### src/rtl/memreg_responder.sv
// Bus responder serving a DEPTH x 8 scratch memory plus CTRL/XFERCNT/ID registers,
// with programmable wait states. Optional error responses: define MEMREG_ERR_RESP_EN.
`timescale 1ns/1ps

module memreg_responder #(
  parameter int         DEPTH         = 16,
  parameter logic [3:0] WAIT_DEFAULT  = 4'd0,
  parameter logic [7:0] UNMAPPED_DATA = 8'hEE
) (
  input  logic       clock,
  input  logic       rst_n,
  input  logic       trans,
  input  logic       write,
  input  logic [7:0] waddr,
  input  logic [7:0] wdata,
  output logic       readyout,
  output logic [7:0] rdata,
  output logic       err,
  output logic [1:0] dbg_state
);

  localparam int         IW      = (DEPTH > 1) ? $clog2(DEPTH) : 1;
  localparam logic [8:0] DEPTH_L = 9'(DEPTH);

  typedef enum logic [1:0] {
    S_IDLE = 2'd0,
    S_WAIT = 2'd1,
    S_RESP = 2'd2
  } state_t;

  state_t     r_state;
  state_t     w_next;
  logic       r_write;
  logic [7:0] r_addr;
  logic [7:0] r_wdata;
  logic [3:0] r_wcnt;
  logic [3:0] r_ctrl;
  logic [7:0] r_xfercnt;
  logic [7:0] r_rdata;
  logic       r_err;
  logic [7:0] r_mem [DEPTH];

  logic       w_cur_write;
  logic [7:0] w_cur_addr;
  logic [7:0] w_cur_data;
  logic       w_is_mem;
  logic [7:0] w_rd_data;
  logic       w_err;
  logic       w_commit;

  // With zero wait states the commit edge is the sampling edge, so the
  // transfer fields come straight from the bus rather than the latches.
  assign w_cur_write = (r_state == S_IDLE) ? write : r_write;
  assign w_cur_addr  = (r_state == S_IDLE) ? waddr : r_addr;
  assign w_cur_data  = (r_state == S_IDLE) ? wdata : r_wdata;
  assign w_is_mem    = ({1'b0, w_cur_addr} < DEPTH_L);

  always_comb begin
    w_rd_data = UNMAPPED_DATA;
    if (w_is_mem) begin
      w_rd_data = r_mem[w_cur_addr[IW-1:0]];
    end else begin
      case (w_cur_addr)
        8'h10:   w_rd_data = {4'b0000, r_ctrl};
        8'h11:   w_rd_data = r_xfercnt;
        8'h12:   w_rd_data = 8'h5A;
        default: w_rd_data = UNMAPPED_DATA;
      endcase
    end
  end

`ifdef MEMREG_ERR_RESP_EN
  assign w_err = (!w_is_mem && (w_cur_addr != 8'h10) && (w_cur_addr != 8'h11) &&
                  (w_cur_addr != 8'h12)) || (w_cur_write && (w_cur_addr == 8'h12));
`else
  assign w_err = 1'b0;
`endif

  always_comb begin
    w_next = r_state;
    case (r_state)
      S_IDLE: if (trans) w_next = (r_ctrl == 4'd0) ? S_RESP : S_WAIT;
      S_WAIT: if (r_wcnt == 4'd1) w_next = S_RESP;
      S_RESP: w_next = S_IDLE;
      default: w_next = S_IDLE;
    endcase
  end

  // RESP always exits after one cycle, so this is only true on the entering edge.
  assign w_commit = (w_next == S_RESP);

  always_ff @(posedge clock or negedge rst_n) begin
    if (!rst_n) begin
      r_state   <= S_IDLE;
      r_write   <= 1'b0;
      r_addr    <= 8'h00;
      r_wdata   <= 8'h00;
      r_wcnt    <= 4'd0;
      r_ctrl    <= WAIT_DEFAULT;
      r_xfercnt <= 8'h00;
      r_rdata   <= 8'h00;
      r_err     <= 1'b0;
      for (int i = 0; i < DEPTH; i++) r_mem[i] <= 8'h00;
    end else begin
      r_state <= w_next;
      if (r_state == S_IDLE && trans) begin
        r_write <= write;
        r_addr  <= waddr;
        r_wdata <= wdata;
        r_wcnt  <= r_ctrl;
      end else if (r_state == S_WAIT) begin
        r_wcnt <= r_wcnt - 4'd1;
      end
      if (w_commit) begin
        r_rdata <= w_cur_write ? w_cur_data : w_rd_data;
        r_err   <= w_err;
        if (w_cur_write && w_cur_addr == 8'h11) r_xfercnt <= 8'h00;
        else                                    r_xfercnt <= r_xfercnt + 8'd1;
        if (w_cur_write && w_is_mem) r_mem[w_cur_addr[IW-1:0]] <= w_cur_data;
        if (w_cur_write && w_cur_addr == 8'h10) r_ctrl <= w_cur_data[3:0];
      end
    end
  end

  assign readyout  = (r_state == S_RESP);
  assign rdata     = r_rdata;
  assign err       = r_err;
  assign dbg_state = r_state;

endmodule

### config.mk
export PLATFORM = asap7
export DESIGN_NAME = memreg_responder
export DESIGN_NICKNAME = d
export VERILOG_FILES = /design/src/rtl/memreg_responder.sv
export SDC_FILE = /design/constraint.sdc
export NUM_CORES = 1
export LEC_CHECK = 0
export BUFFER_PORTS_ARGS = -buffer_cell BUFx3_ASAP7_75t_R
export CAP_MARGIN = 40
export CORE_ASPECT_RATIO = 0.7
export CORE_UTILIZATION = 35
export CORNER = TC
export DETAILED_ROUTE_END_ITERATION = 7
export GPL_TIMING_DRIVEN = 0
export MAX_ROUTING_LAYER = M5
export PLACE_DENSITY_LB_ADDON = 0.08
export REMOVE_ABC_BUFFERS = 1
export SYNTH_ARGS = -nofsm -noshare
export SYNTH_HDL_FRONTEND = slang
export SYNTH_SLANG_ARGS = --single-unit
export TNS_END_PERCENT = 50
### constraint.sdc
# times in ps, capacitances in fF
create_clock -name clock -period 552 [get_ports clock]
set_input_delay 55.2 -clock clock [delete_from_list [all_inputs] [get_ports clock]]
set_output_delay 55.2 -clock clock [all_outputs]
set_load 1 [all_outputs]
Yosys cells after proc, flatten, opt, wreduce, memory -nomap -nowiden
Cells that the tools add are included.
Widths: inputs -> output; s select.
{"block": "word_totals", "ff_bits": 171, "inputBits": 20, "out_inout_bits": 12, "elab_cells": 66}
{"block": "op_classes", "add_sub_neg": 2, "magnitude_cmp": 3, "n_eq_ne": 7, "n_mux": 19, "n_bitwise": 1, "n_reduce_logical": 10}
{"operator": "$bwmux 128", "count": 1}
{"operator": "$mux 8", "count": 8}
{"operator": "$bmux 8 s4", "count": 1}
{"operator": "$demux 8 s4", "count": 1}
{"operator": "$eq 8x5->1 const B", "count": 3}
{"operator": "$pmux 8 s3", "count": 1}
{"operator": "$add 8x1->8 const B", "count": 1}
{"operator": "$lt 8x5->1 const B", "count": 1}
{"operator": "$mux 4", "count": 2}
{"operator": "$mux 2", "count": 3}
{"operator": "$ge 5x5->1 const B", "count": 1}
{"operator": "$logic_and 1x1->1", "count": 5}
{"operator": "$lt 5x1->1 const B", "count": 1}
{"operator": "$not 4->5", "count": 1}
{"operator": "$eq 2x2->1 const B", "count": 2}
{"operator": "$eq 4x1->1 const B", "count": 1}
{"operator": "$logic_not 4->1", "count": 1}
{"operator": "$pmux 2 s2", "count": 1}
{"operator": "$reduce_and 2->1", "count": 2}
{"operator": "$sub 4x1->4 const B", "count": 1}
{"operator": "$eq 2x1->1 const B", "count": 1}
{"operator": "$logic_not 2->1", "count": 1}
{"operator": "$reduce_bool 2->1", "count": 1}
{"operator": "$mux 1", "count": 1}

Depth between registers and ports, before layout
Gate-level depths: netlist of the first run.
{"block": "logic_depth", "ltp_word": 8, "mapped_depth": 11, "mapped_depth_nobuf": 8}

Worst setup path before layout of the first run
No wires, ideal clock.
{"block": "synth_path", "path_type": "flip-flop to flip-flop", "start": "register r_state[0] (netlist: dbg_state[0])", "end": "register r_mem[85] (netlist name)", "setup_ps": 18.8, "arrival_ps": 356.1, "required_ps": 533.2, "slack_ps": 177.0, "stages_incl_launch_ff": 11, "n_path_buf": 3, "period_less_slack_ps": 375.0, "cell_sequence": "DFFASRHQNx1 > NAND2x2 > OR4x1 > AO21x2 > OR3x2 > BUFx6f > OR3x1 > BUFx6f > BUFx12f > NAND2x1 > OA21x2"}
{"block": "synth_via", "elab_chain_len": 8, "word_cells_on_any_way": 19, "classes_between": "order compare (3); eq/ne (2); mux (9); bitwise (1); reduce/logical (4)"}
{"element": "start: declaration", "line_no": "31", "rtl": "state_t r_state;"}
{"element": "start signal: assignment", "line_no": "105", "rtl": "r_state <= w_next;"}
{"element": "$logic_not 2->1"}
{"element": "$mux 8", "line_no": "54", "rtl": "assign w_cur_addr = (r_state == S_IDLE) ? waddr : r_addr;"}
{"element": "$not 4->5 (not written as such)", "line_no": "119", "rtl": "if (w_cur_write && w_is_mem) r_mem[w_cur_addr[IW-1:0]] <= w_cur_data;"}
{"element": "$ge 5x5->1 (not written as such) or $lt 5x1->1 (tied branches)", "line_no": "119"}
{"element": "$logic_and 1x1->1 (not written as such)", "line_no": "119"}
{"element": "$mux 8 (not written as such)", "line_no": "119"}
{"element": "$demux 8 s4", "line_no": "119"}
{"element": "$bwmux 128", "line_no": "119"}
{"element": "end signal: indexed assignment", "line_no": "119"}
{"element": "end: declaration", "line_no": "41", "rtl": "logic [7:0] r_mem [DEPTH];"}
Parallel ways exist; a longest one is shown, timed or not.
A chain may end at the register's enable or synchronous reset.

Worst setup path in the final report of the first run
{"block": "layout_path", "start": "register r_state[1] (netlist: dbg_state[1])", "end": "register r_mem[50] (netlist name)"}
Same word-level chain as after synthesis.

==> impl_metrics.py, run 1 <==
metrics = {
    "sta": {
        "timing.hold.ws_ps": 11.56,
        "relSlewSlack_pct": 41.08,
        "tightest_slew_ps": 188.5,
        "slew_violations": 0,
        "skew_ps": 8.920,
        "hold_viol": 0,
        "fin_ws_ps": 38.28,
        "maxClockFrequency_mhz": 1947,
        "setup_violations": 0,
        "min_period_over_period_pct": 93.07,
        "fin_crit_ps": 513.7,
        "tns_ps": 0,
        "rsz0062_at_grt": "false",
    },
    "synthesis": {
        "seq_area_frac_synth_pct": 48.31,
        "yosysUniqueCellTypes": 35,
        "synth_area_um2": 134.2,
        "synth_seq_cells": 171,
        "yosys.area.top_type_share_pct": 48.31,
        "syn_area_per_cell_um2": 0.1558,
        "syn-instance-count": 861,
        "ys_warn_count": 1,
        "synthArstFlopShare_pct": 100.0,
        "yosysTopAreaCell": "DFFASRHQNx1",
        "ys_top_cells_by_area": "DFFASRHQNx1 (48%), OA21x2 (11%), NAND2x1 (9.2%)",
        "synth_most_common_cell": "DFFASRHQNx1",
        "synthFlopType": "DFFASRHQNx1",
        "synth_common_cells": "DFFASRHQNx1 (171), OA21x2 (148), NAND2x1 (141)",
    },
    "layout": {
        "register_area_um2": 64.82,
        "n_antenna_cell": 0,
        "fin_nets": 1043,
        "fin_cells": 1156,
        "synthToLayoutAreaGrowth_pct": 10.95,
        "fillers": 1810,
        "drive_gt1_share_pct": 30.89,
        "multiInputGateArea_um2": 59.25,
        "design_area_um2": 148.9,
    },
    "global_routing": {
        "grt_use_m2_pct": 22.24,
        "grt_pass1_vias": 7320,
        "grt.m4_usage_pct": 1.707,
        "grt_use_total_pct": 10.22,
        "grt_max_degree": 62,
        "grt_overflow": 0,
        "grt_pass1_wl_um": 4480,
        "m3_usage_pct": 13.31,
        "grt.busiest_layer": "M2",
    },
    "clocking": {
        "cts_hold_buf": 16,
        "cts-resized-gates": 0,
        "cts_sinks": 171,
        "cts_tree": "built",
        "clk_latency_ps": 82,
        "cts-htree-levels": 4,
        "numCtsBuffers": 17,
        "cts_root_buffer": "BUFx8",
        "clk_pin_slew_worst_paths_ps": 15,
        "postCtsSetupRepairBufs": 0,
        "clockBufferDepth": 2,
    },
    "power": {
        "p_per_area_mw_per_mm2": 10190,
        "power_leakage_nw": 119.6,
        "vdd_drop_max_uv": 3413,
    },
    "worst_setup_path": {
        "r2r-start": "dbg_state[1]",
        "required_ps": 609,
        "path_buf_inv": 0,
        "max_stage_delay_ps": 108,
        "crit_slowest_cell": "DFFASRHQNx1",
        "startpoint": "dbg_state[1]",
        "cp_max_fo": 32,
        "worst_setup_path_end_kind": "register",
        "path_cells": "AND3x4 -> AO32x1 -> NAND2x2 -> OR3x2 -> OR3x1 -> NAND2x1 -> OA21x2",
        "cp-start-kind": "register",
        "cp_top_family": "simple AND/OR/NAND/NOR gates",
        "crit_type": "reg -> reg",
        "worstPathArrival_ps": 571,
    },
    "route": {
        "wl_um": 3024,
        "firstDrtPassIters": 4,
        "wl_m3_um": 1309,
        "drt-m2-wl_um": 1484,
        "dr_wl_m4_um": 183,
        "routedWlPerCell_um": 2.616,
        "viasPerCell": 7.630,
        "first_iter_violations": 252,
        "via_count": 8820,
        "drc_errors": 0,
        "ant_nets": 0,
    },
    "outcome": {
        "outcome": "completed",
    },
    "floorplan": {
        "pin_count": 32,
        "core_area_um2": 377.9,
        "start_util_pct": 35.51,
        "die_h_um": 18.38,
        "num_rows": 60,
        "die_area_um2": 466.9,
        "die_w_um": 25.40,
    },
    "run": {
        "max-cap-violations": 0,
    },
    "hold_path": {
        "min_from": "wdata[5]",
        "hp-class": "in -> reg",
    },
    "placement": {
        "placed_cells": 1108,
        "dp_hpwl_um": 1956,
        "gp_congestion": 0.5801,
        "postPlaceCellArea_um2": 140.6,
        "port_buffers": 30,
        "post-place-ws_ps": 44.35,
    },
}
==> logic make-up after synthesis <==
logic type	share of synthesized area [%]
compound gates	27.78
other cells	0.06520
flops	48.31
buf+inv	7.465
simple gates	16.38
==> state kept, by name (all words and copies together) (netlist names) <==
register   count
dbg_state      2
r_addr         8
r_ctrl         4
r_mem        128
r_wcnt         4
r_wdata        8
r_write        1
r_xfercnt      8
rdata          8
==> placed cells by master (no fill, tap or decap), types with 19 or more instances in the layout <==
cell type,synthesis,final
DFFASRHQNx1,171,171
NOR2x1,30,30
OA21x2,148,148
BUFx3,14,29
INVx1,28,28
AO21x1,71,71
OAI21x1,19,19
TIEHIx1,1,171
OR3x1,32,32
OA22x2,66,66
NAND2x1,141,141
==> tightest hold or removal path, cell delays in order <==
cell    delay, ps
BUFx2          15
BUFx3          17
AO21x1         21
==> through the flow <==
stage / utilization (%) / total power, mW
floorplan: - / 0.9586
global placement: 36.78 / 1.117
detailed placement: 37.21 / 1.122
CTS: 39.39 / 1.530
global route: 39.39 / 1.575
finish: 39.39 / 1.517
==> power by group <==
part / internal [mW] / switching [mW] / leakage, nW / total [mW]
Clock: 0.248 / 0.158 / 10.7 / 0.406
Combinational: 0.286 / 0.373 / 74.5 / 0.658
Sequential: 0.401 / 0.0518 / 34.4 / 0.453
Total: 0.934 / 0.582 / 120 / 1.52
==> worst paths after layout <==
path / endpoint / slack, ps / cells after the start
max in group asynchronous: r_mem[94] / 422 / 5
worst min register to register: r_wcnt[1] / 67 / 1
worst min-delay path: r_wdata[5] / 12 / 3
worst max-delay path: r_mem[50] / 38 / 7
worst max register to register: r_mem[50] / 38 / 7
min in group asynchronous: r_mem[120] / 13 / 3
==> metal layers <==
metal / vias up / part of all wire, %
M1: 3136 / -
M2: 5246 / 49
M3: 389 / 43
M4: 49 / 6.1
M5: 0 / 1.6
M6: 0 / 0
M7: - / 0
==> final cells by class <==
type / count / share of cell area [%]
tap: 120 / 2.350
clock buffer: 24 / 4.290
tie: 172 / 5.053
inverter: 29 / 0.8618
sequential: 171 / 43.54
multi-input combinational: 581 / 39.80
timing repair buffer: 51 / 3.643
clock inverter: 8 / 0.4603
No activity file was read; power rests on OpenSTA's default activity.
==> run 2, diff against run 1 <==
ABC_AREA = 1   (was unset)
CAP_MARGIN = 20   (was 40)
==> run 2 against run 1 <==
Setup slack worse by 22 ps; worst hold slack got worse by 2.2 ps; critical path type unchanged; design area increased by 23%; count of clock-buffer cells in the layout down 3; register-to-register slack got worse by 22 ps; sequential power is 7.1% lower; total power increased by 33%; global-route usage increased by 2.6 points; combinational power up 81%; highest routed layer unchanged; via count up 35%; clock skew rose by 2.0 ps.
==> impl_metrics.py, run 2 <==
metrics = {
    "route": {
        "via_count": 11930,
        "drc_errors": 0,
        "firstDrtPassIters": 4,
        "routedWlPerCell_um": 2.836,
        "viasPerCell": 7.569,
        "ant_nets": 0,
        "first_iter_violations": 172,
        "wl_um": 4469,
    },
    "worst_setup_path": {
        "r2r_end": "r_mem[31]",
        "path_cells": "BUFx4f -> BUFx3 -> AND2x4 -> NOR2x1 -> AO21x2 -> NAND3x2 -> BUFx12f -> BUFx16f -> BUFx16f -> NOR2x2 -> NAND2x2 -> BUFx6f -> NAND2x1 -> NAND2x1",
        "rrSetupSlack_ps": 17,
        "cp_max_fo": 30,
        "required_ps": 612,
        "path_buf_inv": 6,
        "r2r_cells": 14,
        "crit_type": "reg -> reg",
        "max_stage_delay_ps": 72,
        "cp_top_family": "buffers and inverters",
        "crit_slowest_cell": "DFFASRHQNx1",
        "r2r-start": "dbg_state[1]",
        "cp-start-kind": "register",
        "worst_setup_path_end_kind": "register",
        "worstPathArrival_ps": 596,
    },
    "synthesis": {
        "yosysTopAreaCell": "DFFASRHQNx1",
        "syn-instance-count": 1192,
        "synth_common_cells": "NAND2x1 (239), DFFASRHQNx1 (171), AO21x1 (147)",
        "seq_area_frac_synth_pct": 40.54,
        "ys_top_cells_by_area": "DFFASRHQNx1 (41%), NAND2x1 (13%), AO21x1 (8.0%)",
        "yosys.area.top_type_share_pct": 40.54,
        "synthFlopType": "DFFASRHQNx1",
        "synthArstFlopShare_pct": 100.0,
        "synth_area_um2": 159.9,
        "yosysUniqueCellTypes": 31,
        "syn_area_per_cell_um2": 0.1341,
        "ys_warn_count": 1,
        "synth_most_common_cell": "NAND2x1",
        "synth_seq_cells": 171,
    },
    "global_routing": {
        "grt_max_degree": 62,
        "grt_use_total_pct": 12.82,
        "grt_pass1_wl_um": 6451,
        "grt_overflow": 0,
        "grt_pass1_vias": 10020,
    },
    "sta": {
        "tns_ps": 0,
        "setup_violations": 0,
        "min_period_over_period_pct": 97.00,
        "maxClockFrequency_mhz": 1868,
        "skew_ps": 10.90,
        "tightest_slew_ps": 239.9,
        "slew_violations": 0,
        "fin_crit_ps": 535.4,
        "rsz0062_at_grt": "false",
        "relSlewSlack_pct": 25.02,
        "hold_viol": 0,
    },
    "run": {
        "max-cap-violations": 0,
    },
    "floorplan": {
        "die_area_um2": 547.7,
        "core_area_um2": 447.3,
        "die_h_um": 19.88,
        "start_util_pct": 35.75,
        "num_rows": 65,
        "pin_count": 32,
        "die_w_um": 27.55,
    },
    "layout": {
        "fin_nets": 1420,
        "final_cell_mix": "NAND2x1 (239), DFFASRHQNx1 (171), TIEHIx1 (171), AO21x1 (146), OR4x1 (105)",
        "final_common_cell": "NAND2x1",
        "largest_reg_flops": 128,
        "multiInputGateArea_um2": 82.90,
        "register_area_um2": 64.82,
        "post-route-util_pct": 41.08,
        "fillers": 2286,
        "n_antenna_cell": 0,
        "drive_gt1_share_pct": 13.45,
        "top_register": "r_mem",
        "synthToLayoutAreaGrowth_pct": 14.93,
    },
    "power": {
        "power_leakage_nw": 140.5,
        "p_per_area_mw_per_mm2": 10980,
        "vdd_drop_max_uv": 3550,
    },
    "clocking": {
        "cts_tree": "built",
        "cts-htree-levels": 4,
        "clk_pin_slew_worst_paths_ps": 15,
        "cts_root_buffer": "BUFx8",
        "clockBufferDepth": 2,
        "clk_latency_ps": 87,
        "cts_sinks": 171,
        "numCtsBuffers": 17,
    },
    "outcome": {
        "outcome": "completed",
    },
    "placement": {
        "gp_congestion": 0.5985,
        "port_buffers": 30,
        "dp_hpwl_um": 2649,
    },
    "hold_path": {
        "holdPathEnd": "r_wdata[0]",
        "hp-class": "in -> reg",
        "min_from": "wdata[0]",
        "holdPathStages": 3,
    },
}
run 2: cell types whose count changed in the layout (fill, tap and decap cells not counted), sizes merged, moves of 27 or more:
| cell | previous run | this run |
|---|---|---|
| OA21 | 148 | 7 |
| NAND2 | 143 | 255 |
| OR4 | 6 | 105 |
| INV | 37 | 125 |
| AO21 | 72 | 147 |
| OAI21 | 19 | 94 |
| AOI21 | 17 | 86 |
| OA22 | 66 | 0 |
| BUF | 75 | 125 |
| NOR2 | 30 | 80 |
| OR3 | 33 | 6 |
run 2: worst max-delay path by stage:
| stage | end | slack (ps) | startpoint | cells after the start |
|---|---|---|---|---|
| 6_report | r_mem[31] | 17 | dbg_state[1] | 14 |
| 5_1_grt | r_mem[31] | 4 | dbg_state[1] | 14 |
| 4_1_cts | rdata[7] | -1 | dbg_state[0] | 11 |
| 3_5_place_dp | rdata[1] | -322 | dbg_state[1] | 10 |
| 3_3_place_gp | r_mem[31] | -538 | dbg_state[1] | 9 |
| 2_1_floorplan | r_mem[11] | -287 | dbg_state[1] | 9 |
run 2: cell type report:
type | instances | share of cell area, %
flip-flops and latches | 171 | 35.27
multi-input cells | 820 | 45.11
repair buffers | 104 | 6.315
clock buffers | 21 | 3.229
well taps | 163 | 2.586
tie cells | 172 | 4.094
inverters | 114 | 2.817
clock inverters | 11 | 0.5712
run 2: layer usage:
| metal | up-vias | global-route usage [%] | routed length, um |
|---|---|---|---|
| M1 | 4230 | - | - |
| M7 | - | - | 0 |
| M2 | 7088 | 27.35 | 2164 |
| M3 | 562 | 17.76 | 1978 |
| M6 | 0 | - | 0 |
| M5 | 0 | 1.396 | 46 |
| M4 | 49 | 1.702 | 280 |
run 2: worst min-delay path: cells and delay by family:
kind | cells | cell delay, ps
buffers and inverters | 2 | 31
AOI/OAI and AO/OA | 1 | 20
run 2: kinds of logic (layout without fill, tap and decap cells):
kind of cell    after synthesis  in the layout  share of synthesized area [%]
compound gates              350            350                          23.08
buf+inv                     207            250                          8.279
flops                       171            171                          40.54
other cells                   2            172                        0.05471
simple gates                462            470                          28.05
run 2: where the power goes:
group	switching, mW	internal (mW)
Combinational	0.832	0.354
Sequential	0.0429	0.379
Clock	0.173	0.237
Total	1.05	0.970
run 2: per-stage QoR:
stage	area [um2]	setup WS (ps)	hold slack [ps]	power, mW	std cells
6_report	183.8	16.58	9.326	2.019	1576
3_3_place_gp	166.6	-538.3	61.42	1.495	1462
4_1_cts	181.3	-1.012	7.947	1.984	1550
5_1_grt	183.8	4.441	4.246	2.089	1576
2_1_floorplan	159.2	-286.6	34.04	1.242	1269
3_5_place_dp	170.4	-322.5	62.43	1.525	1477
run 2: timing repair:
action	CTS	global route
endpoints found under the setup margin	148	93
gates cloned	7	1
hold buffers	20	0
endpoints found under the hold margin	67	0
pin swaps	10	7
gates resized for setup	9	4
setup buffers	14	25
==> run 3, diff against run 2 <==
ABC_CLOCK_PERIOD_IN_PS = 552   (was unset)
CORE_UTILIZATION = 51   (was 35)
HOLD_SLACK_MARGIN = 5.0   (was unset)
==> run 3 against run 2 <==
Core utilization is 17 points higher; final cell count is 3.4% lower; fmax is 1.5% lower; global-route usage is 3.3 points higher; design area is 2.0% lower; count of clock-buffer cells in the layout is 3 higher; critical endpoint is now rdata[1]; highest routed layer unchanged.
==> impl_metrics.py, run 3 (synthesized netlist as in run 2, its figures left out) <==
metrics = {
    "floorplan": {
        "start_util_pct": 51.94,
        "pin_count": 32,
        "die_area_um2": 389.5,
        "die_w_um": 23.16,
        "die_h_um": 16.81,
        "core_area_um2": 307.8,
        "num_rows": 54,
    },
    "layout": {
        "top_register": "r_mem",
        "drive_gt1_share_pct": 13.50,
        "largest_reg_flops": 128,
        "design_area_um2": 180.0,
        "synthToLayoutAreaGrowth_pct": 12.57,
        "fin_nets": 1422,
        "n_antenna_cell": 0,
        "final_common_cell": "NAND2x1",
        "final_cell_mix": "NAND2x1 (240), DFFASRHQNx1 (171), TIEHIx1 (171), AO21x1 (147)",
    },
    "worst_setup_path": {
        "worstPathArrival_ps": 612,
        "cp-start-kind": "register",
        "required_ps": 620,
        "worst_setup_path_end_kind": "register",
        "cp_max_fo": 26,
        "crit_type": "reg -> reg",
    },
    "sta": {
        "hold_viol": 0,
        "relSlewSlack_pct": 20.87,
        "slew_violations": 0,
        "tns_ps": 0,
        "min_period_over_period_pct": 98.52,
        "tightest_slew_ps": 253.2,
        "skew_ps": 6.025,
        "rsz0062_at_grt": "true",
        "fin_crit_ps": 543.8,
        "fin_ws_ps": 8.156,
        "maxClockFrequency_mhz": 1839,
        "setup_violations": 0,
    },
    "global_routing": {
        "grt_use_total_pct": 16.10,
        "grt_overflow": 0,
        "grt_max_degree": 68,
        "grt_pass1_wl_um": 5927,
        "grt_pass1_vias": 10110,
    },
    "route": {
        "wl_um": 3952,
        "via_count": 11940,
        "firstDrtPassIters": 4,
        "ant_nets": 0,
        "routedWlPerCell_um": 2.595,
        "viasPerCell": 7.837,
        "drc_errors": 0,
        "first_iter_violations": 277,
    },
    "placement": {
        "gp_congestion": 0.6068,
        "postPlaceCellArea_um2": 168.7,
        "post-place-ws_ps": -280.8,
        "dp_hpwl_um": 2394,
        "port_buffers": 30,
    },
    "power": {
        "p_per_area_mw_per_mm2": 10520,
        "power_leakage_nw": 136.0,
        "power_mw": 1.894,
        "vdd_drop_max_uv": 4999,
    },
    "clocking": {
        "clk_latency_ps": 89,
        "cts_root_buffer": "BUFx4",
        "cts_tree": "built",
        "cts-htree-levels": 4,
        "clk_pin_slew_worst_paths_ps": 17,
        "cts_sinks": 171,
        "numCtsBuffers": 17,
        "clockBufferDepth": 2,
    },
    "hold_path": {
        "hp-class": "in -> reg",
    },
    "outcome": {
        "outcome": "completed",
    },
    "run": {
        "max-cap-violations": 0,
    },
}
[run 3: cell types whose count changed in the layout (fill, tap and decap cells not counted), sizes merged]
| cell | delta |
|---|---|
| BUF | +7 |
| INV | -3 |
| NAND3 | -2 |
[run 3: repair_timing]
action                                  in CTS  in global routing
hold buffers                                36                  1
pin swaps                                    8                  3
endpoints found under the setup margin     148                 67
resized for setup                            7                  1
cloned                                       6                  0
setup buffers                               11                 13
hold endpoints to repair                    64                  1
[run 3: area by class of cell]
type / instances / area, um2
flip-flops and latches: 171 / 64.82
tie cells: 172 / 7.523
inverters: 114 / 5.147
well taps: 108 / 3.149
clock inverters: 8 / 0.6707
clock buffers: 24 / 4.476
multi-input cells: 818 / 82.51
repair buffers: 108 / 11.71
fillers: 1667 / 127.8
[run 3: metrics by stage]
step	hold WS [ps]	cells	util (%)
3_3_place_gp	61.61	1407	53.59
4_1_cts	6.808	1507	57.89
5_1_grt	9.494	1523	58.47
3_5_place_dp	62.27	1422	54.79
6_report	12.20	1523	58.47
2_1_floorplan	34.04	1269	-
[run 3: path summary, 6_finish.rpt]
kind	startpoint	to	slack, ps	depth (start not counted)
max reg2reg	dbg_state[0]	rdata[1]	8	11
max in group asynchronous	rst_n	r_mem[4]	431	5
min	trans	dbg_state[0]	12	4
max	dbg_state[0]	rdata[1]	8	11
min reg2reg	r_xfercnt[5]	r_xfercnt[5]	62	1
min in group asynchronous	rst_n	r_wdata[7]	14	4
[run 3: critical path, cell delays in order, from the launching register on]
cell and delay, ps:
DFFASRHQNx1 77, BUFx6f 31, BUFx3 30, AOI21x1 16
INVx1 29, NAND2x2 76, INVx2 115, AOI21x1 37
OAI21x1 22, NAND3x1 32, NOR2x1 20, OAI21x1 15
[run 3: metal layers]
metal  wire [um]  share of wire, %  track usage, %
M7             0                 0               -
M6             0                 0               -
M5            48               1.2           1.523
M4           474                12           3.808
M3          1797                45           22.63
M2          1632                41           32.96
[run 3: power by group]
group / leakage (nW) / total, mW / switching [mW] / internal [mW]
combinational: 98.1 / 1.16 / 0.806 / 0.352
sequential: 30.6 / 0.421 / 0.0433 / 0.378
clock: 7.33 / 0.315 / 0.143 / 0.171
